==> config.mk <==
export PLATFORM = ihp-sg13g2
export DESIGN_NAME = sccb_master
export DESIGN_NICKNAME = d
export VERILOG_FILES = /design/src/rtl/sccb_master.sv
export SDC_FILE = /design/constraint.sdc
export NUM_CORES = 1
export LEC_CHECK = 0
export ABC_CLOCK_PERIOD_IN_PS = 1700
export BUFFER_PORTS_ARGS = -buffer_cell sg13g2_buf_4
export CAP_MARGIN = 10
export CORE_MARGIN = 17
export CORE_UTILIZATION = 30
export DETAILED_ROUTE_END_ITERATION = 16
export PLACE_DENSITY = 0.51
export SLEW_MARGIN = 20
export SYNTH_ARGS = -nofsm -noshare
export SYNTH_HDL_FRONTEND = slang
export SYNTH_SLANG_ARGS = --single-unit
==> constraint.sdc <==
create_clock -name i_clk -period 1.7 [get_ports i_clk]
set_input_delay 0.17 -clock i_clk [delete_from_list [all_inputs] [get_ports i_clk]]
set_output_delay 0.17 -clock i_clk [all_outputs]
set_load 0.005 [all_outputs]
==> src/rtl/sccb_master.sv <==
// SCCB master: turns one register write/read request into SIOC/SIOD waveforms.
// Optional SCCB_ACK_CHECK_EN samples the don't-care bits and flags a 1 on o_nack.
`timescale 1ns/1ps
module sccb_master #(
    parameter int CLK_FREQ  = 100_000_000,
    parameter int SIOC_FREQ = 100_000
) (
    input  logic       i_clk,
    input  logic       i_rst,
    input  logic       i_start,
    input  logic       i_rw,
    input  logic [6:0] i_id,
    input  logic [7:0] i_sub_addr,
    input  logic [7:0] i_wr_data,
    output logic [7:0] o_rd_data,
    output logic       o_busy,
    output logic       o_done,
    output logic       o_nack,
    output logic       o_sioc,
    output logic       o_siod_out,
    output logic       o_siod_oe,
    input  logic       i_siod_in
);
    localparam int QTR = CLK_FREQ / (SIOC_FREQ * 4);
    localparam int QW  = (QTR > 1) ? $clog2(QTR) : 1;

    typedef enum logic [2:0] {S_IDLE, S_START, S_BYTE, S_XBIT, S_STOP, S_GAP} state_t;

    state_t        state_q, state_d;
    logic [QW-1:0] qcnt_q, qcnt_d;
    logic [1:0]    qtr_q, qtr_d;
    logic [2:0]    bit_q, bit_d;
    logic [1:0]    byte_q, byte_d;
    logic          ph2_q, ph2_d;
    logic          rw_q, rw_d;
    logic [6:0]    id_q, id_d;
    logic [7:0]    sub_q, sub_d;
    logic [7:0]    wd_q, wd_d;
    logic [7:0]    shift_q, shift_d;
    logic [7:0]    rd_data_q, rd_data_d;
    logic          done_q, done_d;

    logic       tick, slot_end, sample, rd_byte, last_byte;
    logic [7:0] cur_byte;

`ifdef SCCB_ACK_CHECK_EN
    logic nack_q, nack_d;
`endif

    always_comb begin
        tick      = (qcnt_q == QW'(QTR - 1));
        slot_end  = tick && (qtr_q == 2'd3);
        sample    = (qcnt_q == '0) && (qtr_q == 2'd2);
        // byte 1 of the second read phase is the one the slave drives
        rd_byte   = ph2_q && (byte_q == 2'd1);
        last_byte = rw_q ? (byte_q == 2'd1) : (byte_q == 2'd2);
        case (byte_q)
            2'd0:    cur_byte = {id_q, ph2_q};
            2'd1:    cur_byte = sub_q;
            default: cur_byte = wd_q;
        endcase
    end

    always_comb begin
        state_d   = state_q;
        qcnt_d    = tick ? '0 : qcnt_q + 1'b1;
        qtr_d     = tick ? qtr_q + 2'd1 : qtr_q;
        bit_d     = bit_q;
        byte_d    = byte_q;
        ph2_d     = ph2_q;
        rw_d      = rw_q;
        id_d      = id_q;
        sub_d     = sub_q;
        wd_d      = wd_q;
        shift_d   = shift_q;
        rd_data_d = rd_data_q;
        done_d    = 1'b0;
`ifdef SCCB_ACK_CHECK_EN
        nack_d    = nack_q;
`endif
        case (state_q)
            S_IDLE: begin
                qcnt_d = '0;
                qtr_d  = 2'd0;
                if (i_start) begin
                    state_d = S_START;
                    byte_d  = 2'd0;
                    ph2_d   = 1'b0;
                    rw_d    = i_rw;
                    id_d    = i_id;
                    sub_d   = i_sub_addr;
                    wd_d    = i_wr_data;
`ifdef SCCB_ACK_CHECK_EN
                    nack_d  = 1'b0;
`endif
                end
            end
            S_START: begin
                if (slot_end) begin
                    state_d = S_BYTE;
                    bit_d   = 3'd7;
                end
            end
            S_BYTE: begin
                if (sample && rd_byte) shift_d = {shift_q[6:0], i_siod_in};
                if (slot_end) begin
                    if (bit_q == 3'd0) state_d = S_XBIT;
                    else               bit_d   = bit_q - 3'd1;
                end
            end
            S_XBIT: begin
`ifdef SCCB_ACK_CHECK_EN
                if (sample && !rd_byte && i_siod_in) nack_d = 1'b1;
`endif
                if (slot_end) begin
                    if (last_byte) begin
                        state_d = S_STOP;
                    end else begin
                        state_d = S_BYTE;
                        byte_d  = byte_q + 2'd1;
                        bit_d   = 3'd7;
                    end
                end
            end
            S_STOP: begin
                if (slot_end) begin
                    if (rw_q && !ph2_q) begin
                        state_d = S_GAP;
                    end else begin
                        state_d = S_IDLE;
                        done_d  = 1'b1;
                        if (rw_q) rd_data_d = shift_q;
                    end
                end
            end
            S_GAP: begin
                if (slot_end) begin
                    state_d = S_START;
                    ph2_d   = 1'b1;
                    byte_d  = 2'd0;
                end
            end
            default: state_d = S_IDLE;
        endcase
    end

    always_ff @(posedge i_clk or negedge i_rst) begin
        if (!i_rst) begin
            state_q   <= S_IDLE;
            qcnt_q    <= '0;
            qtr_q     <= 2'd0;
            bit_q     <= 3'd7;
            byte_q    <= 2'd0;
            ph2_q     <= 1'b0;
            rw_q      <= 1'b0;
            id_q      <= 7'd0;
            sub_q     <= 8'd0;
            wd_q      <= 8'd0;
            shift_q   <= 8'd0;
            rd_data_q <= 8'd0;
            done_q    <= 1'b0;
        end else begin
            state_q   <= state_d;
            qcnt_q    <= qcnt_d;
            qtr_q     <= qtr_d;
            bit_q     <= bit_d;
            byte_q    <= byte_d;
            ph2_q     <= ph2_d;
            rw_q      <= rw_d;
            id_q      <= id_d;
            sub_q     <= sub_d;
            wd_q      <= wd_d;
            shift_q   <= shift_d;
            rd_data_q <= rd_data_d;
            done_q    <= done_d;
        end
    end

`ifdef SCCB_ACK_CHECK_EN
    always_ff @(posedge i_clk or negedge i_rst) begin
        if (!i_rst) nack_q <= 1'b0;
        else        nack_q <= nack_d;
    end
    assign o_nack = nack_q;
`else
    assign o_nack = 1'b0;
`endif

    // Bus pins decode straight from state so reset idles them without waiting for a clock
    always_comb begin
        o_sioc     = 1'b1;
        o_siod_out = 1'b1;
        o_siod_oe  = 1'b1;
        case (state_q)
            S_START: o_siod_out = (qtr_q < 2'd2);
            S_BYTE: begin
                o_sioc     = qtr_q[1];
                o_siod_out = cur_byte[bit_q];
                o_siod_oe  = !rd_byte;
            end
            S_XBIT: begin
                o_sioc    = qtr_q[1];
                o_siod_oe = rd_byte;
            end
            S_STOP: begin
                o_sioc     = (qtr_q != 2'd0);
                o_siod_out = qtr_q[1];
            end
            default: ;
        endcase
    end

    assign o_busy    = (state_q != S_IDLE);
    assign o_done    = done_q;
    assign o_rd_data = rd_data_q;
endmodule

==> flow_summary_export.csv, run 1 <==
group,metric,value,unit
timing,drv_fanout,1,
floorplanning,tap_cells,0,
power_and_ir_drop,p_switching,0.421,mW
floorplanning,die-area,28000,µm²
detailed_routing,route.metal4.wl,78,µm
place,post-place-ws,0.247,ns
clock_tree,cts_tree,"done",
logic_synthesis,syn_area,5330,µm²
detailed_routing,vias,2064,
timing,finClkSkew,0.00566,ns
logic_synthesis,synth_top_area_frac,0.551,
power_and_ir_drop,power.share.sequential,0.618,
setup_path,r2r-end,"o_rd_data[5]$_DFFE_PN0P_",
grt,antenna_found_initial,0,
timing,setup_viol,0,
grt,grt_max_degree,17,
clock_tree,cts_root_buf,"buf_4",
run,maxCapViolations,0,
floorplanning,die_h,167,µm
floorplanning,row_count,34,
logic_synthesis,yosysMostFrequentCell,"dfrbpq_1",
power_and_ir_drop,power_frac_clock,0.363,
clock_tree,clk_pin_slew,0.03,ns
place,port_buffers,40,
detailed_routing,wl_per_cell,26.8,µm
detailed_routing,antenna_left,0,
logic_synthesis,yosysUniqueCellTypes,33,
setup_path,crit_end,"o_siod_out",
place,gp_congestion,0.457,
outcome,status,"complete, but fails checks",
setup_path,crit-reg2reg-launch,"qcnt_q[5]$_DFF_PN0_",
detailed_routing,wl_metal2,4.78,mm
detailed_routing,drt_iter0_markers,75,
detailed_routing,drc,0,
timing,fmax,641,MHz
grt,overflow,0,
detailed_routing,vias_per_cell,6.14,
grt,grt_pass1_wl,14.6,mm
cells_and_area,final_layout_size_suffix_gt1_frac,0.196,
logic_synthesis,yosys_most_used_dff,"dfrbpq_1",
timing,setup_tns,0,ns
clock_tree,cts_buffer_depth,2,
detailed_routing,drt_pass1_iterations,4,
clock_tree,clock_latency,0.33,ns
min_path,hp-start,"i_wr_data[1]",
timing,fin_crit_sh,0.917,
logic_synthesis,synth_nets,290,
logic_synthesis,yosysSeqAreaShare,0.551,
setup_path,slowest_delay,0.24,ns
setup_path,crit_chain,"buf_8 > mux2_1 > mux4_1 > nor4_1 > or3_1 > a21oi_1 > buf_4",
detailed_routing,dr_wl_metal3,4.15,mm
setup_path,critical_path_arrival,1.39,ns
grt,grt_pass1_vias,2247,
cells_and_area,layout.nets,362,
floorplanning,num_io_pins,42,
setup_path,crit_type,"register to primary output",
timing,finalHoldViolCount,0,
floorplanning,initial_core_util,0.312,
setup_path,slowest_stage,"dfrbpq_2",
power_and_ir_drop,p_int,2.64,mW
power_and_ir_drop,combPwrFrac,0.019,
logic_synthesis,yosys.area.top_type,"dfrbpq_1",
logic_synthesis,ys_warn_count,1,
setup_path,worst_setup_path_end_kind,"primary output",
cells_and_area,finish.utilization,0.377,
clock_tree,postCtsHoldBufs,0,
timing,min_period,1.56,ns
power_and_ir_drop,power.leakage,705,nW
logic_synthesis,syn_avg_cell_area,20.4,µm²
clock_tree,clock_sinks,60,
place,hpwl,6.93,mm
timing,setup_ws,0.141,ns
outcome,failed_checks,"max-fanout violations",
timing,maxSlewHeadroom,0.855,
floorplanning,die_x,167,µm
logic_synthesis,yosys_register_bits,60,
detailed_routing,drt_wl_total,9.01,mm
power_and_ir_drop,p_per_area,475,nW/µm²
setup_path,worst-r2r-setup-slack,0.23,ns
setup_path,startpoint,"byte_q[0]$_DFFE_PN0P_",
timing,maxSlewViolCount,0,
logic_synthesis,synthTopCellsByArea,"dfrbpq_1, mux2_1, nor2_1",
power_and_ir_drop,peakVddDrop,0.00661,V
clock_tree,cts_buffers,17,
setup_path,r2r.worst_path.cells,5,
logic_synthesis,syn_inst,262,
logic_synthesis,yosys-top-cells-count,"dfrbpq_1, mux2_1, nor2_1",
timing,rsz0062_at_grt,"false",
min_path,hold_class,"input port to register",
cells_and_area,antennaDiodeCount,0,
setup_path,critPathLaunchType,"register",
setup_path,path_max_fanout,7,
cells_and_area,area_growth,20.6,%
floorplanning,core,17100,µm²
setup_path,worstPathRequired,1.53,ns
timing,tightest_slew,0.364,ns
grt,grt.total_usage,0.0462,
clock_tree,cts-htree-levels,4,
power_and_ir_drop,swShare,0.138,
## registers in the layout, indices dropped and copies added, names as in the netlist
name and cells:
state_q 3, qcnt_q 8, bit_q 3, byte_q 2, qtr_q 2, shift_q 8
id_q 7, rw_q 1, o_rd_data 8, ph2_q 1, o_done 1, sub_q 8
wd_q 8
## cell families (layout without fill, tap and decap cells)
kind of cell           after synthesis  after routing  synth area share
AND/OR/NAND/NOR                     89             89             0.156
flip-flops                          60             60             0.551
multiplexers                        51             51             0.181
AO/OA/AOI/OAI                       26             26            0.0503
buffers and inverters               25             99            0.0333
XOR/XNOR                            10             10            0.0272
other                                1              1           0.00136
## how the worst min path moves through the flow
| stage | to | slack (ns) | depth (start not counted) |
|---|---|---|---|
| detailed placement | id_q[5]$_DFFE_PN0P_ | 0.31 | 1 |
| floorplan | bit_q[0]$_DFFE_PN1P_ | 0.27 | 0 |
| CTS | wd_q[1]$_DFFE_PN0P_ | 0.02 | 2 |
| global route | shift_q[0]$_DFFE_PN0P_ | 0.0004 | 2 |
| global placement | sub_q[2]$_DFFE_PN0P_ | 0.31 | 1 |
| finish | wd_q[1]$_DFFE_PN0P_ | 0.03 | 2 |
## power groups by stage
stage	Clock [mW]	Combinational, mW	Sequential [mW]
2_1_floorplan	0	0.00125	1.91
3_3_place_gp	0	0.0600	1.91
3_5_place_dp	0	0.0605	1.91
4_1_cts	1.14	0.0608	1.89
5_1_grt	1.20	0.0648	1.89
6_report	1.11	0.0590	1.89
## critical path, delay by kind of cell (launching register included)
family	cells	cell delay, ns
AND/OR/NAND/NOR	2	0.25
buffers and inverters	2	0.20
multiplexers	2	0.35
AO/OA/AOI/OAI	1	0.04
flip-flops	1	0.24
## area by class of cell
class / count / area [µm²]
clock buffers: 17 / 392
clock inverters: 4 / 21.8
fillers: 1062 / 10700
inverters: 10 / 54.4
multi-input cells: 176 / 2210
flip-flops and latches: 60 / 2940
tie cells: 1 / 7.26
repair buffers: 68 / 804
## cells in the final DEF, fill, tap and decap left out, types with 2 or more instances in the layout
cell and n:
a21o_1 3, a21oi_1 7, a221oi_1 3, a22oi_1 3, and2_1 3, and3_1 2
buf_1 25, buf_2 2, buf_4 41, buf_8 17, dfrbpq_1 59, inv_1 14
mux2_1 49, mux4_1 2, nand2_1 15, nand2b_1 4, nand3_1 12, nand3b_1 2
nand4_1 6, nor2_1 17, nor2b_1 6, nor3_1 2, nor3_2 2, nor4_1 8
o21ai_1 10, or2_1 3, or4_1 2, xnor2_1 5, xor2_1 5
## metrics by stage
| step | hold WS (ns) | power, mW | area [µm²] | instances |
|---|---|---|---|---|
| after floorplan | 0.267 | 1.91 | 5330 | 262 |
| after global placement | 0.312 | 1.97 | 6000 | 315 |
| after detailed placement | 0.311 | 1.97 | 6000 | 315 |
| after CTS | 0.0187 | 3.09 | 6420 | 336 |
| after global routing | 0.000370 | 3.16 | 6430 | 336 |
| final | 0.0346 | 3.06 | 6430 | 336 |
## repair_timing
item,in CTS,in global routing
setup endpoints to repair,1,1
setup buffers,0,0
resized for setup,2,3
pin swaps,0,0
## per-layer routing
layer,track usage,vias up,share of wire
Metal5,0,-,0
Metal1,-,1126,-
Metal4,0,0,0.0087
Metal3,0.0767,18,0.46
Metal2,0.112,920,0.53
No activity file was read; power rests on OpenSTA's default activity.
==> run 2, diff against run 1 <==
==> constraint.sdc (replaced) <==
create_clock -name i_clk -period 1.7 [get_ports i_clk]
set_input_delay 0.255 -clock i_clk [delete_from_list [all_inputs] [get_ports i_clk]]
set_output_delay 0.255 -clock i_clk [all_outputs]
set_load 0.005 [all_outputs]
==> flow_summary_export.csv, run 2 (synthesis gave the netlist of run 1 again) <==
group,metric,value,unit
outcome,status,"complete, but fails checks",
outcome,failed_checks,"max-fanout violations",
floorplanning,die_h,167,µm
timing,setup_viol,0,
cells_and_area,final_cells,338,
cells_and_area,design_area,6470,µm²
clock_tree,cts_buffers,17,
place,post-place-ws,0.256,ns
timing,tightest_slew,0.357,ns
setup_path,slowest_stage,"dfrbpq_2",
timing,min_period,1.57,ns
place,port_buffers,40,
clock_tree,cts_tree,"done",
clock_tree,clk_pin_slew,0.03,ns
setup_path,worst-r2r-setup-slack,0.33,ns
setup_path,crit_type,"register to primary output",
power_and_ir_drop,power,3.07,mW
timing,finClkSkew,0.00490,ns
setup_path,r2r.worst_path.cells,5,
floorplanning,die-area,28000,µm²
setup_path,startpoint,"byte_q[0]$_DFFE_PN0P_",
timing,fmax,637,MHz
place,place_area,6010,µm²
power_and_ir_drop,p_per_area,474,nW/µm²
clock_tree,cts_repair_resize_count,1,
floorplanning,tap_cells,0,
setup_path,path_max_fanout,8,
clock_tree,cts-htree-levels,4,
clock_tree,cts_root_buf,"buf_4",
grt,grt.total_usage,0.0470,
power_and_ir_drop,peakVddDrop,0.00475,V
setup_path,worst_setup_path_end_kind,"primary output",
floorplanning,initial_core_util,0.312,
timing,maxSlewHeadroom,0.858,
detailed_routing,vias_per_cell,6.07,
grt,grt_max_degree,17,
cells_and_area,nFillCells,1049,
cells_and_area,mostFrequentLayoutCell,"dfrbpq_1",
floorplanning,row_count,34,
grt,grt_pass1_wl,14.8,mm
detailed_routing,drt_wl_total,9.11,mm
timing,drv_fanout,1,
setup_path,worstPathRequired,1.44,ns
cells_and_area,final_cell_mix,"dfrbpq_1, mux2_1, buf_4",
clock_tree,cts_buffer_depth,2,
min_path,hold_end,"rw_q$_DFFE_PN0P_",
setup_path,slowest_delay,0.20,ns
place,place_inst,317,
detailed_routing,wl_per_cell,27.0,µm
timing,setup_ws,0.131,ns
grt,grt_pass1_vias,2288,
grt,overflow,0,
floorplanning,core,17100,µm²
grt,antenna_found_initial,0,
floorplanning,die_x,167,µm
min_path,hold_class,"input port to register",
setup_path,critical_path_arrival,1.31,ns
cells_and_area,multi_input_area,2220,µm²
detailed_routing,drt_pass1_iterations,4,
clock_tree,clock_sinks,60,
detailed_routing,drc,0,
floorplanning,num_io_pins,42,
setup_path,crit-reg2reg-launch,"qcnt_q[5]$_DFF_PN0_",
place,gp_congestion,0.461,
setup_path,crit_chain,"buf_8 > mux2_1 > mux4_1 > nor4_1 > or3_1 > a21oi_1 > buf_4",
cells_and_area,regArea,2940,µm²
clock_tree,clock_latency,0.33,ns
setup_path,critPathLaunchType,"register",
run,maxCapViolations,0,
cells_and_area,antennaDiodeCount,0,
detailed_routing,drt_iter0_markers,110,
timing,rsz0062_at_grt,"false",
cells_and_area,final_layout_size_suffix_gt1_frac,0.210,
clock_tree,cts_setup_buffers,0,
power_and_ir_drop,power.leakage,705,nW
timing,maxSlewViolCount,0,
clock_tree,postCtsHoldBufs,0,
timing,finalHoldViolCount,0,
detailed_routing,vias,2051,
min_path,worstHoldPathCells,2,
cells_and_area,layout.nets,364,
timing,fin_crit_sh,0.923,
setup_path,r2r-end,"bit_q[2]$_DFFE_PN1P_",
timing,setup_tns,0,ns
cells_and_area,area_growth,21.2,%
detailed_routing,antenna_left,0,
place,hpwl,6.96,mm
min_path,hp-start,"i_rw",
==> run 2: cell count changes in the layout (fill, tap and decap cells not counted), sizes merged <==
cell  change
buf       +2
==> run 2: final cells by class <==
type / count / area share
Clock buffer: 17 / 0.0606
Timing Repair Buffer: 70 / 0.128
Clock inverter: 4 / 0.00337
Multi-Input combinational cell: 176 / 0.343
Sequential cell: 60 / 0.455
Inverter: 10 / 0.00870
Tie cell: 1 / 0.00112
==> run 2: critical path: cells and delay by family, from the launching register on <==
family                 cells  cell delay, ns
muxes                      2            0.34
and+or+nand+nor            2            0.22
DFF                        1            0.20
buffers and inverters      2            0.17
AOI/OAI and AO/OA          1            0.03
==> run 2: power breakdown <==
part | internal (mW) | switching [mW]
clock | 0.714 | 0.403
sequential | 1.89 | 0.000529
combinational | 0.0330 | 0.0251
total | 2.64 | 0.429
==> run 2: metrics by stage <==
stage,hold WS (ns),utilization
global route,0.0886,0.378
floorplan,0.297,-
global placement,0.310,0.352
detailed placement,0.311,0.352
CTS,0.100,0.376
finish,0.118,0.378
==> run 2: worst max-delay path by stage <==
stage / to / slack, ns / cells past startpoint
6_report: o_siod_out / 0.13 / 7
5_1_grt: o_siod_out / 0.01 / 6
4_1_cts: o_siod_oe / 0.01 / 6
3_5_place_dp: shift_q[1]$_DFFE_PN0P_ / 0.26 / 6
3_3_place_gp: o_siod_out / 0.30 / 7
2_1_floorplan: o_rd_data[0]$_DFFE_PN0P_ / 0.40 / 5
==> run 2: layer usage <==
| layer | wire (µm) | GRT usage |
|---|---|---|
| Metal5 | 0 | 0 |
| Metal4 | 126 | 0 |
| Metal3 | 4250 | 0.0777 |
| Metal2 | 4730 | 0.115 |
==> run 3, diff against run 2 <==
CAP_MARGIN = default   (was 10)
CORE_ASPECT_RATIO = 1.5   (was default)
==> flow_summary_export.csv, run 3 (synthesis gave the netlist of run 1 again) <==
group,metric,value,unit
cells_and_area,final_cells,337,
floorplanning,die-area,28200,µm²
clock_tree,cts_buffers,17,
grt,overflow,0,
clock_tree,cts_root_buf,"buf_8",
timing,drv_fanout,1,
grt,grt_pass1_wl,14.8,mm
power_and_ir_drop,p_switching,0.548,mW
place,place_inst,315,
setup_path,crit_type,"register to primary output",
run,maxCapViolations,0,
setup_path,cp.depth,6,
floorplanning,core,17200,µm²
setup_path,critical_path_arrival,1.30,ns
power_and_ir_drop,swShare,0.141,
outcome,failed_checks,"max-fanout violations",
detailed_routing,vias,2107,
cells_and_area,mostFrequentLayoutCell,"dfrbpq_1",
place,hpwl,7.30,mm
floorplanning,die_x,143,µm
outcome,status,"complete, but fails checks",
setup_path,path_max_fanout,7,
detailed_routing,drt_pass1_iterations,4,
grt,globalRoutemetal4Util,0.000634,
timing,tightest_slew,0.254,ns
grt,metal2_usage,0.132,
power_and_ir_drop,power.share.sequential,0.487,
setup_path,worstPathRequired,1.44,ns
cells_and_area,finish.utilization,0.395,
timing,min_period,1.56,ns
clock_tree,postCtsHoldBufs,0,
grt,antenna_found_initial,0,
power_and_ir_drop,peakVddDrop,0.0131,V
timing,maxSlewViolCount,0,
setup_path,cp_top_family,"flip-flops",
clock_tree,clock_latency,0.30,ns
clock_tree,cts_tree,"done",
min_path,worstHoldPathCells,2,
power_and_ir_drop,combPwrFrac,0.015,
cells_and_area,final_layout_size_suffix_gt1_frac,0.196,
timing,fin_crit_sh,0.917,
cells_and_area,nFillCells,1069,
min_path,hold_class,"input port to register",
cells_and_area,antennaDiodeCount,0,
timing,finClkSkew,0.0147,ns
clock_tree,clock_sinks,60,
power_and_ir_drop,power.leakage,695,nW
power_and_ir_drop,power_frac_clock,0.498,
grt,grt_pass1_vias,2282,
place,post-place-ws,0.298,ns
detailed_routing,drt_iter0_markers,91,
grt,grt_busiest_layer,"Metal2",
timing,finalHoldViolCount,0,
cells_and_area,final_cell_mix,"dfrbpq_1, mux2_1, buf_4",
timing,setup_viol,0,
detailed_routing,vias_per_cell,6.25,
place,port_buffers,40,
timing,rsz0062_at_grt,"false",
floorplanning,initial_core_util,0.310,
cells_and_area,layout.nets,363,
setup_path,path_buf_inv,2,
setup_path,slowest_stage,"dfrbpq_1",
detailed_routing,wl_per_cell,28.4,µm
timing,setup_ws,0.141,ns
timing,maxSlewHeadroom,0.899,
grt,grt_max_degree,17,
floorplanning,num_io_pins,42,
floorplanning,die_h,197,µm
setup_path,worst_setup_path_end_kind,"primary output",
timing,setup_tns,0,ns
clock_tree,cts-htree-levels,4,
grt,grt_use_metal3,0.0699,
power_and_ir_drop,p_per_area,571,nW/µm²
detailed_routing,drc,0,
detailed_routing,antenna_left,0,
grt,grt.total_usage,0.0492,
place,gp_congestion,0.461,
setup_path,r2r.worst_path.cells,6,
setup_path,critPathLaunchType,"register",
floorplanning,row_count,42,
clock_tree,cts_buffer_depth,2,
timing,fmax,642,MHz
setup_path,crit_chain,"buf_1 > mux4_1 > nor4_1 > or3_1 > a21oi_1 > buf_4",
clock_tree,clk_pin_slew,0.03,ns
power_and_ir_drop,p_int,3.34,mW
power_and_ir_drop,power,3.89,mW
cells_and_area,area_growth,27.5,%
setup_path,slowest_delay,0.26,ns
floorplanning,tap_cells,0,
detailed_routing,drt_wl_total,9.58,mm
## run 3: what timing repair did
action	CTS	global route
pin swaps	0	1
setup buffers	0	1
endpoints found under the hold margin	0	0
resized for setup	2	1
setup endpoints to repair	1	1
## run 3: path summary, 6_finish.rpt
check | from | endpoint | slack (ns)
hold / removal | i_wr_data[7] | wd_q[7]$_DFFE_PN0P_ | 0.15
min in group asynchronous | i_rst | sub_q[2]$_DFFE_PN0P_ | 0.18
hold reg to reg | wd_q[2]$_DFFE_PN0P_ | wd_q[2]$_DFFE_PN0P_ | 0.32
max in group asynchronous | i_rst | shift_q[3]$_DFFE_PN0P_ | 1.02
setup / recovery | bit_q[1]$_DFFE_PN1P_ | o_siod_out | 0.14
setup reg to reg | qcnt_q[5]$_DFF_PN0_ | o_rd_data[3]$_DFFE_PN0P_ | 0.29
## run 3: power groups by stage
stage               registers, mW  clock network (mW)  logic (mW)
detailed placement           1.91                   0      0.0608
floorplan                    1.91                   0     0.00125
global route                 1.89                2.04      0.0645
CTS                          1.89                1.96      0.0608
global placement             1.91                   0      0.0599
finish                       1.89                1.93      0.0594
## run 3: stage by stage
stage / cell area (µm²) / hold slack (ns)
finish: 6800 / 0.149
global route: 6800 / 0.0929
CTS: 6780 / 0.128
detailed placement: 6010 / 0.311
global placement: 6010 / 0.310
floorplan: 5330 / 0.297
## run 3: layout make-up
| class | count | area [µm²] | share of cell area |
|---|---|---|---|
| Sequential cell | 60 | 2940 | 0.432 |
| Multi-Input combinational cell | 176 | 2210 | 0.325 |
| Timing Repair Buffer | 69 | 818 | 0.120 |
| Clock buffer | 17 | 749 | 0.110 |
| Inverter | 10 | 54.4 | 0.00800 |
| Clock inverter | 4 | 21.8 | 0.00320 |
| Tie cell | 1 | 7.26 | 0.00107 |
## run 3: routing by layer
layer	wire length [µm]	vias to the layer above
Metal5	0	-
Metal4	185	0
Metal3	3710	39
Metal2	5680	939
Metal1	-	1129
